===== src/rtl/bm_pkg.sv =====
// Shared constants, enums and the column-to-third helper for the binarized raster writer.
package bm_pkg;

    localparam int THIRD_W    = 240;
    localparam int CENTER_W   = 304;
    localparam int IMG_H      = 480;
    localparam int ROW_W      = 2 * THIRD_W + CENTER_W;
    localparam int END_THIRD  = THIRD_W * IMG_H / 16;
    localparam int END_CENTER = CENTER_W * IMG_H / 16;

    typedef enum logic [1:0] {
        THIRD_L = 2'd0,
        THIRD_C = 2'd1,
        THIRD_R = 2'd2
    } third_t;

    typedef enum logic [1:0] {
        IDLE   = 2'd0,
        ACTIVE = 2'd1,
        DROP   = 2'd2
    } writer_state_t;

    function automatic third_t third_of(input logic [9:0] col, input logic [9:0] tw,
                                        input logic [9:0] cw);
        if (col < tw) begin
            return THIRD_L;
        end else if (col < tw + cw) begin
            return THIRD_C;
        end else begin
            return THIRD_R;
        end
    endfunction

endpackage


===== src/rtl/bit_pix_raster_writer_packer.sv =====
// bit_pix_packer16: gathers 16 consecutive pixels into one word, bit0 = leftmost pixel.
module bit_pix_packer16 (
    input  logic        clk,
    input  logic        reset,
    input  logic        in_valid,
    input  logic        clear,
    input  logic        bit_in,
    output logic [15:0] word,
    output logic        word_valid
);

    logic [15:0] sr_r;
    logic [3:0]  cnt_r;
    logic [3:0]  pos_s;

    // A clear pixel is slot 0 of a fresh word; the completed word is exposed combinationally.
    always_comb begin
        pos_s       = clear ? 4'd0 : cnt_r;
        word        = sr_r;
        word[pos_s] = bit_in;
        word_valid  = in_valid & (pos_s == 4'd15);
    end

    // Shift state: write the pixel into its slot and advance the slot pointer.
    always_ff @(posedge clk or posedge reset) begin
        if (reset) begin
            sr_r  <= 16'd0;
            cnt_r <= 4'd0;
        end else if (in_valid) begin
            sr_r[pos_s] <= bit_in;
            cnt_r       <= pos_s + 4'd1;
        end else begin
            sr_r  <= sr_r;
            cnt_r <= cnt_r;
        end
    end

endmodule


===== src/rtl/bit_pix_raster_writer.sv =====
// Packs a binarized raster into 16-px BRAM words per third, double-buffered per frame.
// Optional BIT_PIX_WR_STATS_EN adds saturating drop_count / abort_count outputs.
module bit_pix_raster_writer #(
    parameter int THIRD_W  = bm_pkg::THIRD_W,
    parameter int CENTER_W = bm_pkg::CENTER_W,
    parameter int IMG_H    = bm_pkg::IMG_H
) (
    input  logic        clk,
    input  logic        reset,
    input  logic        pix_valid,
    input  logic        pix_sof,
    input  logic        pix_data,
    input  logic        bm_idle,
    input  logic        bm_working_buf,
    output logic [15:0] wr_address,
    output logic [1:0]  wr_third,
    output logic [15:0] wr_writedata,
    output logic        wr_write,
    output logic        buf_out_index,
    output logic [31:0] image_number,
    output logic        frame_done,
    output logic        frame_dropped
`ifdef BIT_PIX_WR_STATS_EN
    ,
    output logic [15:0] drop_count,
    output logic [15:0] abort_count
`endif
);

    import bm_pkg::*;

    localparam logic [9:0]  TW       = 10'(THIRD_W);
    localparam logic [9:0]  CW       = 10'(CENTER_W);
    localparam logic [9:0]  LAST_COL = 10'(2 * THIRD_W + CENTER_W - 1);
    localparam logic [8:0]  LAST_ROW = 9'(IMG_H - 1);
    localparam logic [15:0] END_T    = 16'(THIRD_W * IMG_H / 16);
    localparam logic [15:0] END_C    = 16'(CENTER_W * IMG_H / 16);

    writer_state_t state_r;
    logic [9:0]    col_r;
    logic [8:0]    row_r;
    logic [15:0]   cnt_l_r, cnt_c_r, cnt_rt_r;

    logic          accept_s, take_s, last_s, word_valid_s;
    logic [9:0]    cur_col_s;
    logic [8:0]    cur_row_s;
    third_t        third_s;
    logic [15:0]   local_s, offset_s, addr_s, word_s;

    bit_pix_packer16 u_packer (
        .clk        (clk),
        .reset      (reset),
        .in_valid   (take_s),
        .clear      (pix_sof),
        .bit_in     (pix_data),
        .word       (word_s),
        .word_valid (word_valid_s)
    );

    // Pixel acceptance, raster position of the current pixel and its BRAM address.
    always_comb begin
        accept_s  = bm_idle | (bm_working_buf != buf_out_index);
        cur_col_s = pix_sof ? 10'd0 : col_r;
        cur_row_s = pix_sof ? 9'd0 : row_r;
        if (!pix_valid) begin
            take_s = 1'b0;
        end else if (state_r == ACTIVE) begin
            take_s = 1'b1;
        end else begin
            take_s = pix_sof & accept_s;
        end
        last_s  = take_s & (cur_row_s == LAST_ROW) & (cur_col_s == LAST_COL);
        third_s = third_of(cur_col_s, TW, CW);
        case (third_s)
            THIRD_L: begin local_s = cnt_l_r;  offset_s = END_T; end
            THIRD_C: begin local_s = cnt_c_r;  offset_s = END_C; end
            THIRD_R: begin local_s = cnt_rt_r; offset_s = END_T; end
            default: begin local_s = cnt_rt_r; offset_s = END_T; end
        endcase
        addr_s = buf_out_index ? (local_s + offset_s) : local_s;
    end

    // Writer FSM, raster counters, word counters and registered BRAM/frame outputs.
    always_ff @(posedge clk or posedge reset) begin
        if (reset) begin
            state_r       <= IDLE;
            col_r         <= 10'd0;
            row_r         <= 9'd0;
            cnt_l_r       <= 16'd0;
            cnt_c_r       <= 16'd0;
            cnt_rt_r      <= 16'd0;
            wr_address    <= 16'd0;
            wr_third      <= 2'd0;
            wr_writedata  <= 16'd0;
            wr_write      <= 1'b0;
            buf_out_index <= 1'b0;
            image_number  <= 32'd0;
            frame_done    <= 1'b0;
            frame_dropped <= 1'b0;
        end else begin
            wr_write      <= 1'b0;
            frame_done    <= 1'b0;
            frame_dropped <= 1'b0;
            // The flip lands one cycle after frame_done so the final write keeps the old buffer.
            if (frame_done) begin
                buf_out_index <= ~buf_out_index;
                image_number  <= image_number + 32'd1;
            end
            if (take_s) begin
                if (pix_sof) begin
                    cnt_l_r  <= 16'd0;
                    cnt_c_r  <= 16'd0;
                    cnt_rt_r <= 16'd0;
                end else if (word_valid_s) begin
                    wr_write     <= 1'b1;
                    wr_address   <= addr_s;
                    wr_third     <= third_s;
                    wr_writedata <= word_s;
                    case (third_s)
                        THIRD_L: cnt_l_r  <= local_s + 16'd1;
                        THIRD_C: cnt_c_r  <= local_s + 16'd1;
                        default: cnt_rt_r <= local_s + 16'd1;
                    endcase
                end
                if (last_s) begin
                    col_r      <= 10'd0;
                    row_r      <= 9'd0;
                    state_r    <= IDLE;
                    frame_done <= 1'b1;
                end else if (cur_col_s == LAST_COL) begin
                    col_r   <= 10'd0;
                    row_r   <= cur_row_s + 9'd1;
                    state_r <= ACTIVE;
                end else begin
                    col_r   <= cur_col_s + 10'd1;
                    row_r   <= cur_row_s;
                    state_r <= ACTIVE;
                end
            end else if (pix_valid && pix_sof) begin
                state_r       <= DROP;
                frame_dropped <= 1'b1;
            end
        end
    end

`ifdef BIT_PIX_WR_STATS_EN
    // Saturating counters of rejected and aborted frames.
    always_ff @(posedge clk or posedge reset) begin
        if (reset) begin
            drop_count  <= 16'd0;
            abort_count <= 16'd0;
        end else begin
            if (pix_valid && pix_sof && !take_s && (drop_count != 16'hFFFF)) begin
                drop_count <= drop_count + 16'd1;
            end
            if (pix_valid && pix_sof && (state_r == ACTIVE) && (abort_count != 16'hFFFF)) begin
                abort_count <= abort_count + 16'd1;
            end
        end
    end
`endif

endmodule


===== config.mk =====
export PLATFORM = ihp-sg13g2
export DESIGN_NAME = bit_pix_raster_writer
export DESIGN_NICKNAME = d
export VERILOG_FILES = /design/src/rtl/bm_pkg.sv /design/src/rtl/bit_pix_raster_writer_packer.sv /design/src/rtl/bit_pix_raster_writer.sv
export SDC_FILE = /design/constraint.sdc
export NUM_CORES = 1
export LEC_CHECK = 0
export BUFFER_PORTS_ARGS = -buffer_cell sg13g2_buf_2
export CORE_ASPECT_RATIO = 1.4
export CORE_MARGIN = 24
export CORE_UTILIZATION = 59
export CTS_CLUSTER_DIAMETER = 40
export DETAILED_ROUTE_END_ITERATION = 10
export HOLD_SLACK_MARGIN = 0.15
export PLACE_DENSITY = 0.81
export SYNTH_ARGS = -nofsm -noshare
export SYNTH_HDL_FRONTEND = slang
export SYNTH_SLANG_ARGS = --single-unit

===== constraint.sdc =====
create_clock -name clk -period 5 [get_ports clk]
set_clock_uncertainty 0.05 [all_clocks]
set_input_delay 1 -clock clk [delete_from_list [all_inputs] [get_ports clk]]
set_output_delay 1 -clock clk [all_outputs]
set_load 0.02 [all_outputs]

# == Yosys cells after proc, flatten, opt, wreduce, memory -nomap -nowiden ==
# Index checks and enable logic that the tools add are counted.
# totals
ff_bits,159
inputBits,7
elab_cells,88
out_inout_bits,70
# op_classes
n_lt_le_gt_ge,4
n_eq_ne,7
muxes,36
n_addsub,6
n_bitwise,7
reduce_logical,12
# op_table
cell,count
16-bit 2-to-1 mux,10
32-bit by 1-bit adder with 32-bit output (second input constant),1
16-bit case mux with 2 select lines,1
10-bit 2-to-1 mux,3
9-bit 2-to-1 mux,3
16-bit by 1-bit adder with 16-bit output (second input constant),1
16-bit adder,1
16-bit bitwise mux,1
14-bit 2-to-1 mux,1
3-bit AND reduction,4
1-bit 2-to-1 mux,11
10-bit by 1-bit adder with 10-bit output (second input constant),1
10-bit == test (second input constant),1
10-bit < comparator (second input constant),1
10-bit by 8-bit < comparator with 1-bit output (second input constant),1
9-bit by 1-bit adder with 9-bit output (second input constant),1
9-bit == test (second input constant),1
2-bit 2-to-1 mux,4
2-bit nonzero test,4
4-bit by 5-bit < comparator with 1-bit output (second input constant),1
4-bit by 1-bit adder with 4-bit output (second input constant),1
1-bit AND,4
1-bit demux with 4-bit select,1
2-bit by 1-bit == test with 1-bit output (second input constant),2
10 further kinds,12

# == Depth between registers and ports, before layout ==
# Gate-level depths: netlist of run 1.
# depth
ltp_word,10
mapped_depth,15
depth_no_buf,9

# == Cells and area by module ==
# From an unflattened synthesis of run 1, not the netlist that was laid out.
# unflattened
cells_unflattened,873
area_unflattened_um2,15316.7
# by_module_without_submodules
mod,area_each_um2,cells_per_inst,instances,seq_area_each_um2
bit_pix_raster_writer,13054.2,744,1,6809.4
bit_pix_packer16,2262.6,129,1,979.8

# == Worst setup path before layout of run 1 ==
# Ideal clock, no wire load.
# synth_timing
path_type,input to register
from,input port pix_sof
to,register cnt_l_r[15]
stages,13
setup_ps,128
required_time_ps,4822
slack_ps,2472
arrival_ps,2350
path_buffers,5
cell_sequence,buf_8 inv_2 a22oi_1 buf_4 buf_8 or3_1 a22oi_1 buf_4 nand4_1 buf_4 nor4_2 mux2_1 o21ai_1
# synth_between
elab_chain_len,10
elab_cells_between_ends,21
classes_between,1 x add/sub; 2 x order compare; 2 x eq/ne; 10 x mux; 2 x bitwise; 4 x reduce/logical
# synth_rtl
element,line_no,rtl
start: declaration,bit_pix_raster_writer.sv:11,"input logic pix_sof,"
10-bit 2-to-1 mux,bit_pix_raster_writer.sv:63,cur_col_s = pix_sof ? 10'd0 : col_r;
10-bit < comparator,bm_pkg.sv:27,end else if (col < tw + cw) begin
2-bit 2-to-1 mux,bm_pkg.sv:27,
2-bit 2-to-1 mux,bm_pkg.sv:25,if (col < tw) begin
2-bit by 1-bit == test with 1-bit output or 2-bit zero test (tied branches),"bit_pix_raster_writer.sv:74, bit_pix_raster_writer.sv:119",
16-bit case mux with 2 select lines,bit_pix_raster_writer.sv:74,case (third_s)
16-bit by 1-bit adder with 16-bit output,bit_pix_raster_writer.sv:120,THIRD_L: cnt_l_r <= local_s + 16'd1;
16-bit 2-to-1 mux,bit_pix_raster_writer.sv:119,case (third_s)
16-bit 2-to-1 mux,bit_pix_raster_writer.sv:114,end else if (word_valid_s) begin
16-bit 2-to-1 mux,bit_pix_raster_writer.sv:110,if (pix_sof) begin
end signal: assignment,bit_pix_raster_writer.sv:120,
end: declaration,bit_pix_raster_writer.sv:42,"logic [15:0] cnt_l_r, cnt_c_r, cnt_rt_r;"
# Parallel ways exist; a longest one is shown, timed or not. The select of a mux whose other input is x is not followed.
# A chain may end at the register's enable or synchronous reset.

# == Worst setup path in the final report of run 1 ==
# Same ends and word-level chain as after synthesis.

==> results of run 1 <==
[synth_stat cells, drive strengths merged]
cell type,instances
and4,5
a22oi,27
nor2,37
a21o,9
and3,11
xnor2,32
a21oi,29
or4,1
nand3b,5
or2,7
buf,75
nand2b,7
mux2,52
nor3,22
or3,20
o21ai,97
and2,25
nand4,20
nand3,39
inv,39
nor4,5
nor2b,14
xor2,24
dfrbpq,158
nand2,101
a221oi,3
[worst reg2reg max path: stages (launching register included)]
cell      delay (ns)
dfrbpq_1        0.23
nor3_2          0.16
a21oi_2         0.12
buf_1           0.17
buf_1           0.16
buf_1           0.15
or3_1           0.18
a22oi_1         0.23
nand4_1         0.30
buf_1           0.24
nor4_2          0.29
mux2_1          0.23
o21ai_1         0.03
[stage by stage]
stage | setup slack (ns) | cell area (sq um) | instances | hold WS (ns)
final | 1.83 | 17000 | 992 | 0.229
after floorplan | 1.05 | 15000 | 864 | 0.213
after CTS | 1.87 | 17000 | 992 | 0.232
after detailed placement | 1.51 | 15500 | 941 | 0.223
after global routing | 1.65 | 17000 | 992 | 0.244
after global placement | 1.63 | 15500 | 941 | 0.219
[logic make-up (layout without fill, tap and decap cells)]
| logic type | count (synthesis) | in the layout |
|---|---|---|
| and+or+nand+nor | 319 | 319 |
| AOI/OAI and AO/OA | 165 | 165 |
| DFF | 158 | 158 |
| buffers and inverters | 114 | 242 |
| xor gates and xnor gates | 56 | 56 |
| muxes | 52 | 52 |
[state kept, by name, indices dropped and copies added (netlist names)]
register,count
buf_out_index,1
cnt_c_r,16
cnt_l_r,16
cnt_rt_r,16
col_r,10
frame_done,1
frame_dropped,1
image_number,32
row_r,9
state_r,2
u_packer.cnt_r,4
u_packer.sr_r,15
wr_address,16
wr_third,2
wr_write,1
wr_writedata,16
[cell type report]
class                      instances  area, sq um  area share [%]
sequential                       158         7740            45.6
multi-input combinational        592         6260            36.9
clock buffer                      49         1500            8.86
timing repair buffer             152         1240            7.31
inverter                          39          216            1.27
clock inverter                     2         10.9          0.0641
[path summary, 6_finish.rpt]
path / endpoint / from / depth (start not counted)
setup / recovery: cnt_l_r[15] / pix_sof / 14
hold / removal: wr_address[2] / wr_address[2] / 2
setup reg to reg: cnt_l_r[15] / col_r[5] / 12
hold reg to reg: wr_address[2] / wr_address[2] / 2
max in group asynchronous: row_r[4] / reset / 7
min in group asynchronous: u_packer.sr_r[11] / reset / 2
[report_power, final]
part	switching, uW	internal, uW
Sequential	49.0	1860
Combinational	125	98.8
Clock	422	948
[per-layer routing]
layer / wire length [microns] / up-vias / part of all wire, % / track usage, %
Metal4: 1810 / 4 / 6.5 / 0.357
Metal1: - / 3350 / - / -
Metal5: 39 / - / 0.14 / 0
Metal2: 14800 / 3002 / 53 / 24.4
Metal3: 11200 / 255 / 40 / 11.9
==> impl_metrics.ini, run 1 <==
[timing]
drv_fanout = 1
timing.fmax_mhz = 315
worst_slew_pin_slew_ns = 0.488
finalSetupTns_ns = 0
relSlewSlack_pct = 80.5
fin_crit_ns = 3.17
setup-violations-final = 0
slew_viol_final = 0
period_share_pct = 63.5
grt_setup_unrepaired = no
final-hold-violation-count = 0

[yosys]
syn_nets = 871
yosysSeqAreaShare_pct = 51.6
synthCells = 864
synth_compound_area_share_pct = 10.7
syn_avg_cell_area_sq_um = 17.4
synth_comb_area_leader = simple AND/OR/NAND/NOR gates
synth_cell_types = 36
synthSimpleGateAreaFrac_pct = 19.4
ys_warn_count = 1
synth_xor_area_share_pct = 5.42
synth_area_leaders = dfrbpq_1 (52%), mux2_1 (6.3%), o21ai_1 (5.9%)
synth_top_area_cell = dfrbpq_1
ys_seq_elements = 158
synth_mux_area_share_pct = 6.29
netlist_area_sq_mm = 0.0150
synth_top_area_share_pct = 51.6

[floorplanning]
boundaryPins = 77
core_sq_mm = 0.0249
initial_core_util_pct = 60.3
dieArea_sq_mm = 0.0433
die_h_microns = 237
nWellTaps = 0
die_w_microns = 183
core.rowCount = 49

[placement]
portBuffers = 76
place_congestion = 0.566
hpwl_mm = 20.2

[setup_path]
critPathTopFamily = buffers and inverters
worstPathRequired_ns = 5.18
cp_data_arrival_time_ns = 3.36
r2r_slack_ns = 2.33
critPathLaunchType = input pin
cpPeakStageDelay_ns = 0.30
path_common_cell = buf_1
cp_slowest_cell = nand4_1
worstPathCellList = buf_2 -> buf_1 -> nand2b_1 -> a21oi_2 -> buf_1 -> buf_1 -> buf_1 -> or3_1 -> a22oi_1 -> nand4_1 -> buf_1 -> nor4_2 -> mux2_1 -> o21ai_1
crit_type = in -> reg
cp_max_fo = 8
crit_path_end_kind = flop
crit_buf_inv = 6

[routing]
drc = 0
drt_iter0_drc = 406
vias = 6611
avgViaCountPerCell = 6.66
firstDrtPassIters = 5
wl_per_cell_microns = 28.1
drt_wl_total_mm = 27.8
antenna_left = 0

[pwr]
cellPowerDensity_mw_per_mm2 = 206
fin_total_pwr_uw = 3500
p_leak_uw = 0.616
vdd_drop_max_v = 0.00244

[layout]
nets = 999
final_common_cell = dfrbpq_1
antenna-diode-count = 0
mostFrequentLayoutCells = dfrbpq_1 (158), nand2_1 (101), o21ai_1 (97)
area_growth_pct = 13.1
drive_above_1_share_pct = 13.7
n_fill_cell = 1105
postLayoutCoreUtil_pct = 68.2

[grt]
grt_max_degree = 17
grt.overflow.total = 0
grtUsageTotal_pct = 8.77
antenna_found_initial = 0
grt_pass1_wl_mm = 44.2
grt_pass1_vias = 6488

[clocking]
post-cts-setup-buffers = 0
h-tree-depth = 5
cts_hold_buffers = 0
clk_pin_slew_ns = 0.02
clock_path_buffers = 3
cts_num_sinks = 158
cts_resized = 0
ctsRootBufferMaster = buf_8
clock_latency_ns = 0.36
cts_tree = done
cts_made_buffers = 49

[min_path]
hold_path_class = reg -> reg

[status]
run_status = complete, but fails checks
violations = max-fanout violations

[run]
max_cap_violations = 0
(Power assumes the default switching activity.)
==> run 2, diff against run 1 <==
ABC_AREA = 1   (was not set)
clock period = 3.2 ns   (was 5 ns; I/O delays follow)
==> run 2 against run 1 <==
The run still ends with max-fanout violations unresolved. Sequential share of layout area increased by 1.4 points. Synthesized cell count down 1.3%. Sequential cell count is the same. Critical endpoint is now cnt_c_r[15]. Largest cell class unchanged.
==> impl_metrics.ini, run 2 <==
[floorplanning]
boundaryPins = 77
nWellTaps = 0
die_h_microns = 230
core.rowCount = 47
dieArea_sq_mm = 0.0410
initial_core_util_pct = 60.6
die_w_microns = 178
core_sq_mm = 0.0231

[timing]
relSlewSlack_pct = 83.9
drv_fanout = 1
period_share_pct = 81.0
fin_ws_ns = 0.609
grt_setup_unrepaired = no
final-hold-violation-count = 0
timing.fmax_mhz = 386
slew_viol_final = 0
fin_crit_ns = 2.59
finalSetupTns_ns = 0
setup-violations-final = 0
worst_slew_pin_slew_ns = 0.405

[setup_path]
worstPathRequired_ns = 3.39
cp_data_arrival_time_ns = 2.78
cp_slowest_cell = nand4_1
crit_path_end_kind = flop
cpPeakStageDelay_ns = 0.25
cp_max_fo = 7
critPathLaunchType = input pin
r2r_slack_ns = 0.79
path_common_cell = nand2_2
crit_buf_inv = 2
critPathTopFamily = simple AND/OR/NAND/NOR gates
crit_type = in -> reg
worstPathCellList = buf_2 -> inv_4 -> nand2_2 -> nor2_1 -> nand2_1 -> nand2_2 -> nand2_2 -> nor2b_1 -> nor2_2 -> nor2_2 -> nand4_1 -> nor3_2 -> nand4_1 -> nor3_2 -> nand3_1 -> nand2b_2 -> nand3_1 -> nand2_1

[yosys]
syn_avg_cell_area_sq_um = 16.4
syn_nets = 860
ys_warn_count = 1
netlist_area_sq_mm = 0.0140
synth_top_area_cell = dfrbpq_1
synth_area_leaders = dfrbpq_1 (55%), nand2_1 (6.8%), nor2_1 (5.5%)
ys_seq_elements = 158
synthCells = 853
synth_top_area_share_pct = 55.3
synth_cell_types = 34
ys.flop_type = dfrbpq_1
synth_common_cells = dfrbpq_1 (158), nand2_1 (131), nor2_1 (107)
yosysSeqAreaShare_pct = 55.3
yosysMostFrequentCell = dfrbpq_1

[clocking]
cts_made_buffers = 49
h-tree-depth = 5
post-cts-setup-buffers = 0
cts_resized = 0
cts_hold_buffers = 0
cts_tree = done
clk_pin_slew_ns = 0.03
clock_latency_ns = 0.37
ctsRootBufferMaster = buf_8
clock_path_buffers = 3
cts_num_sinks = 158

[routing]
metal2_length_mm = 14.8
firstDrtPassIters = 5
vias = 6306
drt_wl_total_mm = 25.9
drt_iter0_drc = 428
wl_metal4_mm = 1.16
drc = 0
antenna_left = 0
avgViaCountPerCell = 6.16
highest_layer = Metal5
metal3_length_mm = 9.89
wl_per_cell_microns = 25.3

[status]
violations = max-fanout violations
run_status = complete, but fails checks

[grt]
grt.overflow.total = 0
antenna_found_initial = 0
grt_max_degree = 17
grt_pass1_wl_mm = 40.7
grtUsageTotal_pct = 8.60
grt_pass1_vias = 6225

[pwr]
clkPwrFrac_pct = 34.0
seqPwrFrac_pct = 52.8
power.net_switching_uw = 1290
p_sw_share_pct = 20.6
intPower_uw = 4970
fin_total_pwr_uw = 6250
cellPowerDensity_mw_per_mm2 = 380
p_leak_uw = 0.538
p_comb_share_pct = 13.2
vdd_drop_max_v = 0.00434

[layout]
area_growth_pct = 17.7
mostFrequentLayoutCells = dfrbpq_1 (158), nand2_1 (131), nor2_1 (107)
final_cells = 1023
drive_above_1_share_pct = 14.2
largest_register_ffs = 32
postLayoutCoreUtil_pct = 71.3
nets = 1030
top_register = image_number
final_common_cell = dfrbpq_1
antenna-diode-count = 0

[placement]
dp_slack_ns = 0.317
portBuffers = 76
place_congestion = 0.520
dpl.cell_count = 972
hpwl_mm = 19.3

[run]
max_cap_violations = 0

[min_path]
hold_path_class = reg -> reg
==> run 2: layout make-up <==
cell class              instances  area, sq um
flip-flops and latches        158         7740
clock inverters                 2         10.9
repair buffers                151         1240
inverters                      88          494
fillers                       990         6640
multi-input cells             575         5490
clock buffers                  49         1500
==> run 2: layer usage <==
| layer | track usage (%) | vias to the layer above |
|---|---|---|
| Metal4 | 0.300 | 5 |
| Metal1 | - | 3251 |
| Metal2 | 24.1 | 2867 |
| Metal5 | 0 | - |
| Metal3 | 11.5 | 183 |
==> run 2: per-stage QoR <==
stage	hold WS, ns	area (sq um)
2_1_floorplan	0.214	14000
3_3_place_gp	0.219	15000
3_5_place_dp	0.225	15000
4_1_cts	0.231	16500
5_1_grt	0.251	16500
6_report	0.228	16500
==> run 2: worst paths after layout <==
path | start | end | cells after the start
worst max-delay path | pix_sof | cnt_c_r[15] | 18
worst min-delay path | image_number[31] | image_number[31] | 1
worst max register to register | col_r[5] | cnt_c_r[15] | 15
worst min register to register | image_number[31] | image_number[31] | 1
max in group asynchronous | reset | cnt_rt_r[0] | 5
min in group asynchronous | reset | cnt_c_r[13] | 3
==> run 2: cells by family (layout without fill, tap and decap cells) <==
family | Yosys count | in the layout | synth area share [%]
mux | 40 | 40 | 5.19
flops | 158 | 158 | 55.3
buf+inv | 120 | 290 | 5.47
simple gates | 342 | 342 | 19.6
xor+xnor | 42 | 42 | 4.36
compound gates | 151 | 151 | 10.1
==> run 2: power groups by stage <==
stage,combinational (uW),clock [uW],sequential [uW]
after floorplan,589,0,3300
after global placement,783,0,3320
after detailed placement,810,0,3320
after CTS,825,2130,3300
after global routing,927,2230,3330
final,826,2130,3300
==> run 2: worst reg2reg max path: stages, from the launching register on <==
cell	delay [ns]
dfrbpq_1	0.18
o21ai_1	0.13
nand3_1	0.17
nand2_2	0.10
nand2_2	0.12
nor2b_1	0.10
nor2_2	0.07
nor2_2	0.06
nand4_1	0.25
nor3_2	0.20
nand4_1	0.24
nor3_2	0.16
nand3_1	0.17
nand2b_2	0.16
nand3_1	0.06
nand2_1	0.06
==> run 3, diff against run 2 <==
CORE_UTILIZATION = 53   (was 59)
PLACE_DENSITY = 0.77   (was 0.81)
clock period = 2.3 ns   (was 3.2 ns; I/O delays follow)
==> run 3 against run 2 <==
Sequential share of layout area is 1.8 points lower. Register-to-register slack got worse by 0.53 ns. The flow still finishes with violations (max-fanout violations). Worst setup slack lost 0.36 ns. Final cell count grew 7.4%.
==> impl_metrics.ini, run 3 (synthesis gave the netlist of run 2 again) <==
[status]
run_status = complete, but fails checks
violations = max-fanout violations

[pwr]
p_leak_uw = 0.676
power.net_switching_uw = 1830
seqPwrFrac_pct = 52.0
p_comb_share_pct = 14.3
cellPowerDensity_mw_per_mm2 = 514
p_sw_share_pct = 20.8
vdd_drop_max_v = 0.00846
intPower_uw = 6980
clkPwrFrac_pct = 33.7

[min_path]
hold_path_depth = 2
holdPathEnd = wr_writedata[15]
min_from = wr_writedata[15]
hold_path_class = reg -> reg

[placement]
portBuffers = 76
dp_slack_ns = -0.0925
hpwl_mm = 20.0
dpl.cell_count = 1048
place_congestion = 0.516

[grt]
grt.overflow.total = 0
grt_pass1_vias = 6517
grt_max_degree = 17
grt_pass1_wl_mm = 41.8
antenna_found_initial = 0
grtUsageTotal_pct = 8.02

[timing]
setup-violations-final = 0
period_share_pct = 89.0
drv_fanout = 1
relSlewSlack_pct = 84.8
worst_slew_pin_slew_ns = 0.381
fin_crit_ns = 2.05
final-hold-violation-count = 0
hold_ws_ns = 0.235
fin_ws_ns = 0.253
timing.fmax_mhz = 488
grt_setup_unrepaired = no
slew_viol_final = 0

[floorplanning]
dieArea_sq_mm = 0.0445
boundaryPins = 77
initial_core_util_pct = 53.9
die_h_microns = 240
core_sq_mm = 0.0259
core.rowCount = 50
die_w_microns = 185
nWellTaps = 0

[layout]
mostFrequentLayoutCells = dfrbpq_1 (158), buf_1 (138), nand2_1 (131)
antenna-diode-count = 0
final_cells = 1099
drive_above_1_share_pct = 14.3
postLayoutCoreUtil_pct = 66.0
top_register = image_number
nets = 1106
final_common_cell = dfrbpq_1
area_growth_pct = 22.4
largest_register_ffs = 32

[setup_path]
critPathLaunchType = input pin
r2r_slack_ns = 0.26
crit_buf_inv = 7
r2r_end = cnt_c_r[14]
crit_type = in -> reg
critPathTopFamily = simple AND/OR/NAND/NOR gates
cp_max_fo = 8
crit_path_end_kind = flop
worstPathCellList = buf_2 -> inv_4 -> buf_1 -> buf_1 -> nand2_1 -> nor2_1 -> nand2_1 -> nor2_1 -> buf_2 -> nand2_1 -> nand2_1 -> buf_8 -> buf_1 -> nor2_1 -> a21oi_1
worstPathRequired_ns = 2.49
cp_data_arrival_time_ns = 2.23
cpPeakStageDelay_ns = 0.22
cp_slowest_cell = nor2_1
reg2reg_from = col_r[9]
rr_worst_depth = 18
path_common_cell = nand2_1

[clocking]
clock_path_buffers = 3
cts_hold_buffers = 0
post-cts-setup-buffers = 0
clk_pin_slew_ns = 0.03
clock_latency_ns = 0.36
cts_resized = 0
cts_tree = done
cts_num_sinks = 158
h-tree-depth = 5
cts_made_buffers = 49
ctsRootBufferMaster = buf_8

[routing]
wl_per_cell_microns = 23.9
drt_iter0_drc = 438
drc = 0
vias = 6579
avgViaCountPerCell = 5.99
firstDrtPassIters = 5
antenna_left = 0
drt_wl_total_mm = 26.2

[run]
max_cap_violations = 0
run 3: cell types whose count changed in the layout (fill, tap and decap cells not counted):
| cell | before | now |
|---|---|---|
| buf_2 | 77 | 83 |
| buf_8 | 33 | 39 |
| buf_1 | 74 | 138 |
run 3: power groups by stage:
stage | clock network, uW | registers [uW] | logic (uW)
global route | 3110 | 4620 | 1400
CTS | 2990 | 4590 | 1250
detailed placement | 0 | 4610 | 1240
global placement | 0 | 4600 | 1200
floorplan | 0 | 4590 | 819
finish | 2970 | 4590 | 1260
run 3: worst max path at each step:
stage / start / endpoint / slack, ns / depth (start not counted)
2_1_floorplan: pix_sof / cnt_c_r[15] / -0.002 / 17
3_3_place_gp: pix_sof / cnt_c_r[2] / -0.02 / 15
3_5_place_dp: pix_sof / cnt_c_r[14] / -0.09 / 19
4_1_cts: col_r[9] / cnt_c_r[14] / 0.26 / 18
5_1_grt: pix_sof / row_r[8] / 0.01 / 21
6_report: pix_sof / cnt_c_r[6] / 0.25 / 15
run 3: worst register-to-register path, stage delays in order (launching register included):
cell,delay [ns]
dfrbpq_1,0.18
inv_1,0.06
nor2_2,0.05
nor2_1,0.08
nand2_2,0.09
inv_2,0.11
nand2_1,0.07
nand2_1,0.07
nor2_2,0.05
nor2_2,0.08
nand4_1,0.15
nor3_2,0.12
nand4_1,0.17
nor3_2,0.12
buf_1,0.11
nand2_1,0.07
nand2_1,0.05
nand3_1,0.14
a21oi_1,0.10
run 3: layout make-up:
class	instances	area, sq um
multi-input cells	575	5490
inverters	88	494
clock inverters	2	10.9
clock buffers	49	1500
flip-flops and latches	158	7740
repair buffers	227	1900
fillers	1214	8810
run 3: per-stage QoR:
stage / power (uW) / cell area [sq um] / TNS [ns]
4_1_cts: 8830 / 17100 / 0
2_1_floorplan: 5410 / 14000 / -0.00167
3_3_place_gp: 5800 / 15600 / -0.0766
6_report: 8810 / 17100 / 0
3_5_place_dp: 5850 / 15600 / -0.872
5_1_grt: 9140 / 17100 / 0
run 3: metal layers:
layer   vias up  track usage, %  routed length, microns
Metal1     3418               -                       -
Metal2     2962            22.1                   14800
Metal3      199            10.8                   10000
Metal4        0           0.398                    1430
Metal5        -               0                       0
